[src/rtl/pdm_pkg.sv]
// Shared PDM constants and CIC sizing helpers, used by the decimator and the modulator.
package pdm_pkg;

   localparam int CIC_ORDER = 3;
   localparam int OSR_LOG2  = 6;
   localparam int PCM_W     = 16;

   function automatic int cic_width(input int osr_log2);
      return 1 + CIC_ORDER * osr_log2;
   endfunction

   function automatic int out_shift(input int osr_log2);
      return CIC_ORDER * osr_log2 - PCM_W;
   endfunction

endpackage

[src/rtl/pdm_in_sync.sv]
// Flop chain carrying the PDM bit and its strobe together; STAGES cycles of latency, 0 = bypass.
module pdm_in_sync #(
   parameter int STAGES = 2
) (
   input  logic clk,
   input  logic rst_n,
   input  logic bit_i,
   input  logic en_i,
   output logic bit_o,
   output logic en_o
);

   generate
      if (STAGES == 0) begin : g_bypass
         assign bit_o = bit_i;
         assign en_o  = en_i;
      end else begin : g_chain
         logic [STAGES-1:0] bit_q;
         logic [STAGES-1:0] en_q;

         always_ff @(posedge clk) begin
            if (!rst_n) begin
               bit_q <= '0;
               en_q  <= '0;
            end else begin
               bit_q[0] <= bit_i;
               en_q[0]  <= en_i;
               for (int k = 1; k < STAGES; k++) begin
                  bit_q[k] <= bit_q[k-1];
                  en_q[k]  <= en_q[k-1];
               end
            end
         end

         assign bit_o = bit_q[STAGES-1];
         assign en_o  = en_q[STAGES-1];
      end
   endgenerate

endmodule

[src/rtl/pdm_decimator.sv]
// sinc^3 CIC decimator turning a strobed 1-bit PDM stream into 16-bit unsigned PCM.
// pcm_valid pulses two cycles after the strobe that completes a frame; no backpressure.
module pdm_decimator #(
   parameter int OSR_LOG2    = pdm_pkg::OSR_LOG2,
   parameter int SYNC_STAGES = 2
) (
   input  logic                     clk,
   input  logic                     rst_n,
   input  logic                     pdm_in,
   input  logic                     pdm_en,
   output logic [pdm_pkg::PCM_W-1:0] pcm,
   output logic                     pcm_valid,
   output logic                     pcm_settled
);

   import pdm_pkg::*;

   localparam int W      = cic_width(OSR_LOG2);
   localparam int SHIFT  = out_shift(OSR_LOG2);
   localparam int OSR_M1 = (1 << OSR_LOG2) - 1;
   // Full scale is 2^(W-1); it is the only value whose shifted form does not fit PCM_W bits.
   localparam logic [W-1:0] FULL_SCALE = {1'b1, {(W-1){1'b0}}};

   logic                b;
   logic                e;
   logic [OSR_LOG2-1:0] cnt_q, cnt_d;
   logic [W-1:0]        i1_q, i2_q, i3_q;
   logic [W-1:0]        i1_d, i2_d, i3_d;
   logic [W-1:0]        d1_q, d2_q, d3_q;
   logic [W-1:0]        c1, c2, y;
   logic                tick_q, tick_d;
   logic [PCM_W-1:0]    pcm_q, pcm_d;
   logic                pcm_valid_q;
   logic [1:0]          settle_q;
   logic                settled_q;

   pdm_in_sync #(
      .STAGES (SYNC_STAGES)
   ) u_sync (
      .clk   (clk),
      .rst_n (rst_n),
      .bit_i (pdm_in),
      .en_i  (pdm_en),
      .bit_o (b),
      .en_o  (e)
   );

   always_comb begin
      i1_d   = i1_q;
      i2_d   = i2_q;
      i3_d   = i3_q;
      cnt_d  = cnt_q;
      tick_d = 1'b0;
      if (e) begin
         i1_d   = i1_q + W'(b);
         i2_d   = i2_q + i1_d;
         i3_d   = i3_q + i2_d;
         cnt_d  = cnt_q + 1'b1;
         tick_d = (cnt_q == OSR_LOG2'(OSR_M1));
      end
   end

   // Comb stage evaluates in the cycle after the tick, when i3_q already holds the frame total.
   always_comb begin
      c1    = i3_q - d1_q;
      c2    = c1 - d2_q;
      y     = c2 - d3_q;
      pcm_d = (y == FULL_SCALE) ? '1 : PCM_W'(y >> SHIFT);
   end

   always_ff @(posedge clk) begin
      if (!rst_n) begin
         cnt_q       <= '0;
         i1_q        <= '0;
         i2_q        <= '0;
         i3_q        <= '0;
         d1_q        <= '0;
         d2_q        <= '0;
         d3_q        <= '0;
         tick_q      <= 1'b0;
         pcm_q       <= '0;
         pcm_valid_q <= 1'b0;
         settle_q    <= '0;
         settled_q   <= 1'b0;
      end else begin
         cnt_q       <= cnt_d;
         i1_q        <= i1_d;
         i2_q        <= i2_d;
         i3_q        <= i3_d;
         tick_q      <= tick_d;
         pcm_valid_q <= tick_q;
         if (tick_q) begin
            d1_q  <= i3_q;
            d2_q  <= c1;
            d3_q  <= c2;
            pcm_q <= pcm_d;
            if (settle_q != 2'd3) begin
               settle_q <= settle_q + 2'd1;
            end
            if (settle_q == 2'd2) begin
               settled_q <= 1'b1;
            end
         end
      end
   end

   assign pcm         = pcm_q;
   assign pcm_valid   = pcm_valid_q;
   assign pcm_settled = settled_q;

endmodule

[config.mk]
export PLATFORM = asap7
export DESIGN_NAME = pdm_decimator
export DESIGN_NICKNAME = d
export VERILOG_FILES = /design/src/rtl/pdm_pkg.sv /design/src/rtl/pdm_in_sync.sv /design/src/rtl/pdm_decimator.sv
export SDC_FILE = /design/constraint.sdc
export NUM_CORES = 1
export LEC_CHECK = 0
export BUFFER_PORTS_ARGS = -buffer_cell BUFx2_ASAP7_75t_R
export CELL_PAD_IN_SITES_DETAIL_PLACEMENT = 1
export CELL_PAD_IN_SITES_GLOBAL_PLACEMENT = 2
export CORE_MARGIN = 1.5
export CORE_UTILIZATION = 46
export CORNER = BC
export DETAILED_ROUTE_END_ITERATION = 6
export GPL_ROUTABILITY_DRIVEN = 0
export HOLD_SLACK_MARGIN = 2.0
export PLACE_DENSITY_LB_ADDON = 0.12
export SYNTH_ARGS = -nofsm -noshare
export SYNTH_HDL_FRONTEND = slang
export SYNTH_SLANG_ARGS = --single-unit
[constraint.sdc]
# times in ps, capacitances in fF
create_clock -name clk -period 850 [get_ports clk]
set_input_delay 255 -clock clk [delete_from_list [all_inputs] [get_ports clk]]
set_output_delay 255 -clock clk [all_outputs]
set_load 1 [all_outputs]
==> results of run 1 <==
power groups by stage:
stage / clock (mW) / sequential [mW] / combinational (mW)
after detailed placement: 0 / 0.274 / 0.208
after global routing: 0.310 / 0.266 / 0.216
after CTS: 0.302 / 0.266 / 0.209
final: 0.296 / 0.266 / 0.207
after floorplan: 0 / 0.273 / 0.197
after global placement: 0 / 0.274 / 0.207
area by class of cell:
class	instances	area share
clock buffer	23	0.0297
clock inverter	9	0.00907
tap	138	0.0236
sequential	145	0.248
timing repair buffer	27	0.0121
inverter	106	0.0274
multi-input combinational	958	0.650
logic make-up (layout without fill, tap and decap cells):
group	after synthesis	in the layout	synth area share
AND/OR/NAND/NOR	442	442	0.245
AO/OA/AOI/OAI	288	288	0.216
XOR/XNOR	169	169	0.168
buffers and inverters	166	165	0.0573
flip-flops	145	145	0.260
adder cells (fa/ha/maj)	59	59	0.0535
sequential cells by signal (all words and copies together) (netlist names):
name and flops:
tick_q 1, d2_q 19, pcm_settled 1, cnt_q 6, settle_q 2, d3_q 19
pcm 16, i3_q 19, u_sync.g_chain.en_q 2, i1_q 19, pcm_valid 1, i2_q 19
d1_q 19, u_sync.g_chain.bit_q 2
stage by stage:
| stage | setup WS [ps] | total power [mW] |
|---|---|---|
| after CTS | 218 | 0.776 |
| final | 221 | 0.769 |
| after global routing | 195 | 0.792 |
| after detailed placement | 218 | 0.482 |
| after floorplan | 250 | 0.469 |
| after global placement | 222 | 0.481 |
worst reg2reg max path: stages, from the launching register on:
cell	delay, ps
DFFHQNx1_ASAP7_75t_R	44
INVx1_ASAP7_75t_R	15
AND2x2_ASAP7_75t_R	19
FAx1_ASAP7_75t_R	38
INVx1_ASAP7_75t_R	17
FAx1_ASAP7_75t_R	20
INVx1_ASAP7_75t_R	12
FAx1_ASAP7_75t_R	17
INVx1_ASAP7_75t_R	12
FAx1_ASAP7_75t_R	23
INVx1_ASAP7_75t_R	14
FAx1_ASAP7_75t_R	62
OA22x2_ASAP7_75t_R	29
AO22x1_ASAP7_75t_R	23
MAJx2_ASAP7_75t_R	24
MAJx2_ASAP7_75t_R	22
OA21x2_ASAP7_75t_R	20
MAJx2_ASAP7_75t_R	24
MAJx2_ASAP7_75t_R	25
AO21x1_ASAP7_75t_R	20
XNOR2x2_ASAP7_75t_R	24
AND4x1_ASAP7_75t_R	22
AND4x1_ASAP7_75t_R	22
AND4x2_ASAP7_75t_R	41
OA211x2_ASAP7_75t_R	32
metal layers:
metal  vias to the layer above  track usage
M7                           -            0
M6                           0            0
M5                           0       0.0130
M4                          33       0.0173
M3                         134        0.145
M2                        5709        0.156
M1                        4282            -
cell usage after synthesis (all sizes together):
library cell and n:
DFFHQN 145, NAND2 133, XNOR2 119, INV 106, OA211 96, AND2 94, BUF 60, OR2 53
XOR2 50, AND3 48, AO21 48, MAJ 46, OA21 41, NOR2 39, OR3 37, OAI21 23
AND4 15, FA 13, AO32 12, OR4 10, AO22 9, AOI211 9, AO221 8, OA31 8
AOI21 7, OA22 7, AO211 4, AOI22 4, NOR3 4, AND5 3, AO31 3, NAND3 3
OA222 3, OR5 3, AO222 2, OA221 2, AOI221 1, OAI22 1
path summary, 6_finish.rpt:
kind / cells after the start / to
setup / recovery: 24 / pcm[4]$_SDFFE_PN0P_
hold / removal: 1 / u_sync.g_chain.bit_q[1]$_SDFF_PN0_
setup reg to reg: 24 / pcm[4]$_SDFFE_PN0P_
hold reg to reg: 1 / u_sync.g_chain.bit_q[1]$_SDFF_PN0_
==> results by stage, run 1 <==
Floorplan:
- The floorplan step defined a die boundary enclosing 475 um^2.
- For this configuration, the core starts out at a cell density of 0.465.
- The count of pins on the block boundary is 22.
- The height of the die is 21.8 um.
- The number of rows in the core area is 69.
- The core area is 349 um^2.
- The die span in x is 21.8 um.

Timing:
- Setup repair after global routing left no endpoint under its margin.
- The relative slew slack is 0.436.
- The total of endpoints with negative setup slack in the final report is 0.
- The number of failing hold endpoints at the final stage came to 0.
- The clock tree skew after final layout is 4.67 ps.
- The final cycle utilization of the critical path is 0.740.
- The post-route minimum period is 629 ps.
- The worst hold-check slack is 33.8 ps.
- Based on the critical path, the design can be clocked at up to approximately 1.6 GHz.
- The number of pins with negative max-slew slack in the final report is 0.
- The transition at the pin with the smallest max-transition slack is 180 ps.
- The post-route setup TNS is 0 ps.

Setup path:
- The arrival time at the worst endpoint is 684 ps.
- The register-to-register setup slack is 221 ps.
- The largest driver fanout on the critical path is 15.
- In this run the critical register-to-register path is launched from d1_q[0]$_SDFFE_PN0P_.
- On the worst path, the slowest cell contributes a delay of roughly 62 ps.
- The required time at the endpoint of the critical path is between 900 and 1000 ps.
- The number of buffers and inverters on the critical path is 5.
- Traced cell by cell, the critical path runs through INVx1, AND2x2, FAx1, INVx1, FAx1, INVx1, FAx1, INVx1, FAx1, INVx1, FAx1, OA22x2, AO22x1, MAJx2, MAJx2, OA21x2, MAJx2, MAJx2, AO21x1, XNOR2x2, AND4x1, AND4x1, AND4x2, OA211x2.
- The kind of cell adding the most delay to the critical path is adder cells.
- By startpoint and endpoint, the worst setup path is classified as reg -> reg.
- STA classifies the critical path startpoint as a register.
- The category of the worst setup path capture point is a register.
- The source of the critical timing path is d1_q[0]$_SDFFE_PN0P_.
- The worst-path cell with the longest stage delay is FAx1_ASAP7_75t_R.

Layout:
- Leaving out fill and tap cells, the most frequent cell in the layout is DFFHQNx1_ASAP7_75t_R.
- The top cell types in the final layout, fill and taps aside, are 143 x DFFHQNx1_ASAP7_75t_R, 133 x NAND2x1_ASAP7_75t_R, 109 x XNOR2x2_ASAP7_75t_R.
- The count of cells in the finished layout, fillers not included, comes to 1,406.
- The sequential cell area is 42.3 um^2.
- The multi-input combinational cells in the finished layout cover a total of 111 um^2.
- After the last flow step, the layout net total stands at 1,272.
- For this run, the share of the core covered by cells in the final layout is 0.488.
- The fraction of layout instances using a drive strength above 1 is 0.461.
- The number of fillers in the final layout is 2,252.
- The number of antenna repair diodes is 0.
- After routing the design area is ~170 um^2.
- The synthesis-to-finish area growth is 4.97%.

GRT:
- The number of global-route vias before repair is 9,786.
- The first global-routing pass estimated 4430 um of wire.
- For this run, the total global-route usage over all layers was measured as 0.0687.
- Entering global routing, the biggest net connects 74 pins.
- Global routing finished with a remaining overflow of 0.

CTS:
- The number of hold buffers added after cts is 0.
- The clock tree root driver cell is BUFx4_ASAP7_75t_R.
- The tree built by TritonCTS fans out to 145 sinks.
- After clock tree synthesis, the clock-pin slew on the worst setup and hold paths is 14 ps.
- TritonCTS built the clock tree.
- The clock insertion delay at the later pin of the skew report is between 60 and 70 ps.
- The number of cells upsized or downsized after cts is 0.
- No sink is reached through more buffers than the 2 on the longest clock path.
- The CTS buffer count is 17.
- The H-tree was split into 4 levels.
- Post-CTS timing repair inserted 0 buffers for setup.

Run:
- The count of max-cap constraint violations is 0.

Routing:
- Summed over all nets, wire length on M4 after detailed routing comes to 72 um.
- The highest metal layer with signal wires is M5.
- The count of nets left with antenna violations once routing finished came out at 0.
- The sum of routed wire segments on M2 is 1180 um.
- Dividing the detail-routed wire length by the instance count gives 1.88 um.
- The first detailed-routing pass ran for 4 iterations.
- The number of violations reported at the end of detailed-routing iteration 0 is 182.
- The routed via count is 10,200.
- For this run, design rule violations remaining after detail routing come to 0.
- The average vias per placed instance is 7.22.
- The routed design has between 2000 and 3000 um of wire.
- The sum of M3 wire segment lengths after detailed routing is 1350 um.

Logic synthesis:
- Synthesis produced a netlist with a net count of 1,286.
- The largest area contributor in the synthesized netlist is DFFHQNx1_ASAP7_75t_R.
- The mapped netlist covers about 160 um^2.
- The fraction of post-synthesis cell area in the top cell type by area is 0.260.
- The post-synthesis instance total is 1,269.
- The synthesized area divided by synthesized cell count is between 0.1 and 0.15 um^2.
- For this run, the number of Yosys warnings is 1.
- The number of synthesized register bits is between 100 and 150.
- The post-synthesis cell type count is 46.
- After synthesis, the cell types taking the most area are DFFHQNx1_ASAP7_75t_R 26%, XNOR2x2_ASAP7_75t_R 11%, NAND2x1_ASAP7_75t_R 7.2%, OA211x2_ASAP7_75t_R 6.9%, AND2x2_ASAP7_75t_R 5.1%.
- The share of the Yosys chip area taken by registers is 0.260.

Place:
- Including well taps, the total number of placed cells is approximately 1,400.
- Input and output buffers added on the ports amount to 21.
- The HPWL reported at the end of detailed placement is ~1900 um.
- The instance area at placement is 164 um^2.

Power:
- The standby leakage power is between 100 and 150 nW.
- The power density relative to cell area is 4510 mW/mm^2.
- The cell internal power dissipation is 0.550 mW.
- For this design the total switching power over the nets is between 0.2 and 0.25 mW.
- Of the total power, registers draw 0.345.
- IR analysis of the VDD net gives a maximum drop of 0.00146 V.
- The clock share of power is 0.385.
- Of the total power, the share spent switching nets is 0.284.
- The share of total power dissipated in combinational logic is 0.269.

Worst hold path:
- The path class of the tightest hold or removal check is reg -> reg.
- The hold path startpoint is u_sync.g_chain.bit_q[0]$_SDFF_PN0_.

Outcome:
- The flow ran to the end, and the final reports show no timing, DRC or antenna violations.
Power figures use the tool's default switching activity.
==> run 2, diff against run 1 <==
--- a/config.mk
+++ b/config.mk
@@ -9,7 +9,7 @@
 export CELL_PAD_IN_SITES_DETAIL_PLACEMENT = 1
 export CELL_PAD_IN_SITES_GLOBAL_PLACEMENT = 2
 export CORE_MARGIN = 1.5
-export CORE_UTILIZATION = 46
+export CORE_UTILIZATION = 43
 export CORNER = BC
 export DETAILED_ROUTE_END_ITERATION = 6
 export GPL_ROUTABILITY_DRIVEN = 0
==> constraint.sdc (replaced) <==
# times in ps, capacitances in fF
create_clock -name clk -period 587 [get_ports clk]
set_input_delay 176.1 -clock clk [delete_from_list [all_inputs] [get_ports clk]]
set_output_delay 176.1 -clock clk [all_outputs]
set_load 1 [all_outputs]
==> results by stage, run 2 (same netlist as run 1, synthesis figures left out) <==
Outcome:
- The run finished with clean final reports.

Setup path:
- The critical path is of the reg -> reg type.
- Along the worst path, the maximum fanout reaches 8.
- The endpoint of the most critical register-to-register path is pcm[2]$_SDFFE_PN0P_.
- Setup slack on the worst reg-to-reg path comes out at 8 ps.
- The kind of cell with the highest combined delay along the critical path is adder cells.
- The number of buffers and inverters on the critical path is 5.
- The start of the worst register-to-register path is d1_q[0]$_SDFFE_PN0P_.
- The sort of element at the start of the critical path is a register.
- The worst-path cell with the longest stage delay is FAx1_ASAP7_75t_R.
- The worst setup path is captured at a register.
- The arrival time at the worst endpoint is 634 ps.
- The longest individual stage delay on the worst path is between 40 and 50 ps.
- At the worst endpoint, the required time is 642 ps.
- Traced cell by cell, the critical path runs through INVx1, AND2x2, FAx1, INVx1, FAx1, INVx1, FAx1, INVx1, FAx1, INVx1, FAx1, OA22x2, AO22x1, MAJx2, MAJx2, OA21x2, MAJx2, MAJx2, AO21x1, XNOR2x2, AND4x1, AND4x1, AND4x2, OA211x2.
- Counting cells, the worst reg-to-reg path comes to 24.

Place:
- The number of cells in the design after placement is approximately 1,400.
- In this run the tool buffered the top-level ports with 21 buffer cells.
- The HPWL reported at the end of detailed placement is 2030 um.
- At the placement stage, the worst setup path has a slack of -9.59 ps.
- In this run the cell area measured after placement is 167 um^2.

Routing:
- The number of violations reported at the end of detailed-routing iteration 0 is 225.
- The remaining antenna violation count is 0.
- The routed via count is 10,400.
- The final layout contains routed wiring with a total length of 2760 um.
- The first TritonRoute pass finished after 3 iterations.
- Dividing the detail-routed via count by the number of cells gives 7.20.
- Dividing the detail-routed wire length by the instance count gives 1.90 um.
- For this run, design rule violations remaining after detail routing come to 0.

CTS:
- The clock insertion delay at the later pin of the skew report is roughly 64 ps.
- The clock drives 145 sinks.
- The clock passes through at most 2 buffers.
- The number of hold buffers added after cts is 0.
- Counting the buffers created by CTS gives 17.
- In this run the clock root is driven by a BUFx4_ASAP7_75t_R.
- The clock tree from TritonCTS is built.
- The H-tree was split into 4 levels.
- Clock-pin slew was measured on the worst setup and hold paths at 14 ps.

GRT:
- Entering global routing, the biggest net connects 74 pins.
- The M4 demand-to-capacity share in global routing is 0.0141.
- The total global routing overflow is 0.
- In the global route stage, overall resource usage came out at 0.0680.
- The number of global-route vias before repair is 10,100.
- The M3 track demand over resource is 0.141.
- In the global route stage, M2 resource usage came out at 0.158.
- In this run the most used layer during global routing was M2.
- The global-route wire length before repair is 4640 um.

Layout:
- Compared with the post-synthesis result, the final layout area differs by 6.90%.
- 0 antenna diodes ended up in the layout.
- The cell area after layout is between 150 and 200 um^2.
- The library cells used most frequently in the layout, excluding fill and tap cells, are 142 x DFFHQNx1_ASAP7_75t_R, 133 x NAND2x1_ASAP7_75t_R, 109 x XNOR2x2_ASAP7_75t_R.
- Leaving out fill and tap cells, the most frequent cell in the layout is DFFHQNx1_ASAP7_75t_R.
- In the final layout, the share of cells above drive strength 1 is 0.478.
- The final cell count without fillers is 1,449.
- The count of nets after finishing is 1,311.

Timing:
- The clock period could shrink to around 580 ps.
- The number of pins with negative max-slew slack in the final report came to 0.
- Setup violations remaining at the end of the flow were counted as 0.
- The clock tree skew after final layout is 3.95 ps.
- Based on the critical path, the design can be clocked at up to around 1.7 GHz.
- Once routing completed, OpenROAD measured the worst setup slack at 8.30 ps.
- The number of failing hold endpoints at the final stage was 0.
- Setup repair after global routing could not meet its margin everywhere.
- The final cycle utilization of the critical path is 0.986.
- The relative slew slack is 0.470.
- At the pin with the least slew margin, the transition time is 170 ps.
- Adding up every negative setup slack in the final design gives 0 ps.

Floorplan:
- The die is ~22 um tall.
- From left edge to right edge, the die measures 22.4 um.
- During I/O placement, the number of pins put on the boundary was 22.
- The die area is 503 um^2.
- The initialized floorplan defines 71 standard-cell rows.
- The total area inside the core boundary comes to 372 um^2.
- For this configuration, the core starts out at a cell density of 0.437.

Run:
- Across the run, the number of max-cap violations was 0.

Worst hold path:
- The tightest min-delay check is of the reg -> reg type.
- The worst hold path begins at u_sync.g_chain.bit_q[0]$_SDFF_PN0_.
- Along the worst hold path, the cell count comes to 1.
- The path with the worst hold slack has its endpoint at u_sync.g_chain.bit_q[1]$_SDFF_PN0_.

Power:
- The standby leakage power is about 130 nW.
- The completed layout was analyzed and its total power is 1.15 mW.
- Dividing total power by cell area gives a power density of 6650 mW/mm^2.
- The worst-case IR drop observed on VDD is about 0.0024 V.
==> run 2: per-stage QoR <==
| stage | hold slack (ps) | utilization |
|---|---|---|
| floorplan | 32.8 | - |
| global placement | 33.1 | 0.449 |
| detailed placement | 33.4 | 0.449 |
| CTS | 33.5 | 0.466 |
| global route | 34.7 | 0.467 |
| finish | 33.3 | 0.467 |
==> run 2: metal layers <==
layer	wire length, um	share of wire
M2	1250	0.45
M3	1390	0.51
M4	76	0.028
M5	38	0.014
M6	0	0
M7	0	0
==> run 2: timing repair <==
action                     CTS  global route
gates cloned                 1             0
resized for setup            1             1
setup buffers                2             3
pin swaps                    9            31
setup endpoints to repair   15            16
==> run 2: layout make-up <==
| type | instances | area (um^2) |
|---|---|---|
| clock buffer | 25 | 5.41 |
| clock inverter | 7 | 0.642 |
| fill | 2418 | 198 |
| inverter | 106 | 4.67 |
| multi-input combinational | 959 | 111 |
| sequential | 145 | 42.3 |
| tap | 142 | 4.14 |
| timing repair buffer | 65 | 5.44 |
==> run 2: worst register-to-register path, stage delays in order (launching register included) <==
cell and delay, ps:
DFFHQNx1_ASAP7_75t_R 38, INVx1_ASAP7_75t_R 11, AND2x2_ASAP7_75t_R 18, FAx1_ASAP7_75t_R 36, INVx1_ASAP7_75t_R 14, FAx1_ASAP7_75t_R 17, INVx1_ASAP7_75t_R 13, FAx1_ASAP7_75t_R 18
INVx1_ASAP7_75t_R 12, FAx1_ASAP7_75t_R 21, INVx1_ASAP7_75t_R 13, FAx1_ASAP7_75t_R 42, OA22x2_ASAP7_75t_R 25, AO22x1_ASAP7_75t_R 24, MAJx2_ASAP7_75t_R 24, MAJx2_ASAP7_75t_R 22
OA21x2_ASAP7_75t_R 20, MAJx2_ASAP7_75t_R 24, MAJx2_ASAP7_75t_R 25, AO21x1_ASAP7_75t_R 21, XNOR2x2_ASAP7_75t_R 23, AND4x1_ASAP7_75t_R 20, AND4x1_ASAP7_75t_R 26, AND4x2_ASAP7_75t_R 37
OA211x2_ASAP7_75t_R 25
==> run 2: how the worst max path moves through the flow <==
stage | to | from | cells after the start | slack [ps]
after global routing | pcm[2]$_SDFFE_PN0P_ | d1_q[0]$_SDFFE_PN0P_ | 24 | -19
after floorplan | pcm[14]$_SDFFE_PN0P_ | d1_q[0]$_SDFFE_PN0P_ | 27 | -13
after global placement | pcm[2]$_SDFFE_PN0P_ | d1_q[0]$_SDFFE_PN0P_ | 26 | -4
final | pcm[2]$_SDFFE_PN0P_ | d1_q[0]$_SDFFE_PN0P_ | 24 | 8
after CTS | pcm[5]$_SDFFE_PN0P_ | d1_q[0]$_SDFFE_PN0P_ | 26 | 0.5
after detailed placement | pcm[2]$_SDFFE_PN0P_ | d1_q[0]$_SDFFE_PN0P_ | 26 | -10
==> run 2: where the power goes <==
part           switching (mW)  internal (mW)  leakage, nW
sequential            0.00660          0.378         24.0
clock                   0.164          0.268         5.70
combinational           0.151          0.187          101
==> run 3, diff against run 2 <==
--- a/config.mk
+++ b/config.mk
@@ -15,6 +15,7 @@
 export GPL_ROUTABILITY_DRIVEN = 0
 export HOLD_SLACK_MARGIN = 2.0
 export PLACE_DENSITY_LB_ADDON = 0.12
+export SETUP_SLACK_MARGIN = 15.0
 export SYNTH_ARGS = -nofsm -noshare
 export SYNTH_HDL_FRONTEND = slang
 export SYNTH_SLANG_ARGS = --single-unit
==> results by stage, run 3 (same netlist as run 1, synthesis figures left out) <==
Outcome:
- The run finished with clean final reports.

CTS:
- The clock tree from TritonCTS is built.
- The number of clock buffers added by TritonCTS is 17.
- The clock input transition at the sequential cells of the worst setup and hold paths is 14 ps.
- Counting every sink on the clock net gives 145.
- The number of H-tree branching levels is 4.
- The clock passes through at most 2 buffers.
- The clock insertion delay at the later pin of the skew report is 65 ps.
- The tree is rooted in a BUFx4_ASAP7_75t_R.

Setup path:
- The startpoint identified for the worst register-to-register timing path is d1_q[0]$_SDFFE_PN0P_.
- For flop-to-flop paths, the worst setup slack is 9 ps.
- The worst-case reg-to-reg path depth is 24.
- The number of buffers and inverters on the critical path is 3.
- The setup path with the least slack is of type reg -> reg.
- Grouping stages by cell kind, the critical path spends the most delay in compound AO/OA/AOI/OAI gates.
- The longest individual stage delay on the worst path is 69 ps.
- In this run the worst setup path terminates at pcm[5]$_SDFFE_PN0P_.
- The critical path starts at d1_q[0]$_SDFFE_PN0P_.
- The category of the worst setup path capture point is a register.
- The largest driver fanout on the critical path is 8.
- The worst-path cell with the longest stage delay is FAx1_ASAP7_75t_R.
- For the worst setup path, the data arrival time is 633 ps.
- In this run the number of cells on the critical path is 24.
- STA classifies the critical path startpoint as a register.
- The required time at the endpoint of the critical path is 642 ps.
- The worst register-to-register path ends at pcm[5]$_SDFFE_PN0P_.
- The critical path goes through INVx1, AND2x2, FAx1, BUFx3, MAJx2, OA211x2, OR2x2, AO21x2, AO21x1, AND4x1, AOI221x1, FAx1, XOR2x2, NAND2x1, NOR2x1, OA21x2, AOI211x1, XNOR2x2, INVx1, AO221x1, AO32x1, XNOR2x1, AND4x2, OA211x2.

Timing:
- Derived from the worst setup path, the maximum achievable clock frequency is roughly 1.7 GHz.
- The relative slew slack is 0.521.
- The least setup slack across all paths after layout is 9.25 ps.
- Setup repair after global routing could not meet its margin everywhere.
- At the pin with the least slew margin, the transition time is between 150 and 200 ps.
- The final cycle utilization of the critical path is 0.984.
- The number of failing hold endpoints at the final stage is 0.
- The post-route minimum period is 578 ps.
- The post-route setup TNS is 0 ps.
- The number of pins with negative max-slew slack in the final report was 0.
- The clock tree skew after final layout is 4.72 ps.
- Setup violations remaining at the end of the flow were counted as 0.

Layout:
- The synthesis-to-finish area growth is 6.99%.
- The end-of-flow core utilization is 0.468.
- The number of antenna repair diodes is 0.
- The most common cell after layout, fill and taps aside is DFFHQNx1_ASAP7_75t_R.
- The fraction of layout instances using a drive strength above 1 is 0.481.
- The library cells used most frequently in the layout, excluding fill and tap cells, are 142 x DFFHQNx1_ASAP7_75t_R, 132 x NAND2x1_ASAP7_75t_R, 109 x XNOR2x2_ASAP7_75t_R.
- Once layout is complete, the cells apart from fillers number roughly 1,500.
- The cell area after layout is 174 um^2.
- The count of nets after finishing is 1,315.

Floorplan:
- The count of pins on the block boundary is 22.
- The die area is 503 um^2.
- The die is 22.4 um tall.
- In this run the core area contains 71 standard-cell rows.
- In this run the standard cell core region covers approximately 370 um^2.
- The die span in x is 22.4 um.
- The starting density of the core is 0.437.

GRT:
- The total global routing overflow is 0.
- The number of global-route vias before repair is 10,000.
- The first global-routing pass estimated roughly 4600 um of wire.
- The maximum number of pins on one net before global-route repair is 76.
- For this run, the total global-route usage over all layers was measured as 0.0674.

Place:
- The placed instances occupy a cell area of between 150 and 200 um^2.
- The number of buffer cells added on primary ports is 21.
- The worst slack at placement is -8.40 ps.
- The number of cells in the design after placement is 1,410.
- Summed over all nets, the half-perimeter wirelength after detailed placement is 2010 um.

Power:
- Of the total power, combinational logic draws 0.300.
- The power density relative to cell area is 6580 mW/mm^2.
- Of the total power, the share spent switching nets is 0.283.
- Summed over all nets, the switching power comes to ~0.32 mW.
- Of the total power, registers draw 0.336.
- The cell internal power dissipation is 0.820 mW.
- Across the VDD grid, the largest voltage drop is 0.00203 V.
- Of the total power, the clock network draws 0.364.
- The analysis attributes to cell leakage a power of 131 nW.

Worst hold path:
- Counting instances, the worst hold path has a depth of 1.
- In this run the worst hold path is classified as reg -> reg.
- The hold path startpoint is u_sync.g_chain.bit_q[0]$_SDFF_PN0_.

Routing:
- The remaining antenna violation count is 0.
- The number of design rule violations left after detail routing is 0.
- The average vias per placed instance is ~7.1.
- The number of violations reported at the end of detailed-routing iteration 0 is approximately 180.
- The routed via count is between 10,000 and 15,000.
- Summed over all layers, the routed wires come to 2730 um.
- The post-detailed-route wirelength per cell is 1.88 um.
- The detailed-routing iteration count for the pre-antenna-repair pass is 4.

Run:
- The tool flagged a number of max-cap violations equal to 0.
==> run 3: metrics by stage <==
| stage | hold WS (ps) | power [mW] |
|---|---|---|
| 2_1_floorplan | 32.8 | 0.679 |
| 3_3_place_gp | 33.1 | 0.723 |
| 4_1_cts | 33.7 | 1.15 |
| 3_5_place_dp | 33.6 | 0.725 |
| 6_report | 33.2 | 1.14 |
| 5_1_grt | 34.9 | 1.18 |
==> run 3: area by class of cell <==
type | instances | area [um^2]
Clock inverter | 7 | 0.700
Timing Repair Buffer | 69 | 5.79
Fill cell | 2416 | 198
Sequential cell | 145 | 42.3
Tap cell | 142 | 4.14
Multi-Input combinational cell | 959 | 111
Inverter | 106 | 4.67
Clock buffer | 25 | 5.09
==> run 3: worst min path at each step <==
stage / endpoint
2_1_floorplan: u_sync.g_chain.bit_q[1]$_SDFF_PN0_
3_3_place_gp: u_sync.g_chain.bit_q[1]$_SDFF_PN0_
3_5_place_dp: u_sync.g_chain.bit_q[1]$_SDFF_PN0_
4_1_cts: u_sync.g_chain.bit_q[1]$_SDFF_PN0_
5_1_grt: u_sync.g_chain.bit_q[1]$_SDFF_PN0_
6_report: u_sync.g_chain.bit_q[1]$_SDFF_PN0_
==> run 3: repair_timing <==
item | 4_1_cts | 5_1_grt
cloned | 1 | 0
setup endpoints to repair | 15 | 18
resized for setup | 1 | 2
pin swaps | 27 | 28
hold buffers | 0 | 0
setup buffers | 6 | 4
==> run 3: power groups by stage <==
| stage | clock (mW) | sequential, mW | combinational, mW |
|---|---|---|---|
| after CTS | 0.424 | 0.385 | 0.337 |
| final | 0.416 | 0.385 | 0.343 |
| after global placement | 0 | 0.397 | 0.326 |
| after global routing | 0.438 | 0.385 | 0.357 |
| after floorplan | 0 | 0.395 | 0.285 |
| after detailed placement | 0 | 0.397 | 0.329 |
==> run 3: worst register-to-register path, stage delays in order, from the launching register on <==
cell,delay (ps)
DFFHQNx1_ASAP7_75t_R,39
INVx1_ASAP7_75t_R,9
AND2x2_ASAP7_75t_R,18
FAx1_ASAP7_75t_R,21
BUFx3_ASAP7_75t_R,19
MAJx2_ASAP7_75t_R,19
OA211x2_ASAP7_75t_R,20
OR2x2_ASAP7_75t_R,18
AO21x2_ASAP7_75t_R,21
AO21x1_ASAP7_75t_R,18
AND4x1_ASAP7_75t_R,24
AOI221x1_ASAP7_75t_R,19
FAx1_ASAP7_75t_R,70
XOR2x2_ASAP7_75t_R,37
NAND2x1_ASAP7_75t_R,10
NOR2x1_ASAP7_75t_R,11
OA21x2_ASAP7_75t_R,19
AOI211x1_ASAP7_75t_R,11
XNOR2x2_ASAP7_75t_R,29
INVx1_ASAP7_75t_R,11
AO221x1_ASAP7_75t_R,22
AO32x1_ASAP7_75t_R,22
XNOR2x1_ASAP7_75t_R,20
AND4x2_ASAP7_75t_R,37
OA211x2_ASAP7_75t_R,25
==> run 3: layer usage <==
metal / global-route usage / wire (um)
M4: 0.0164 / 85
M3: 0.139 / 1370
M5: 0.0138 / 35
M2: 0.157 / 1240
M6: 0 / 0
M7: 0 / 0
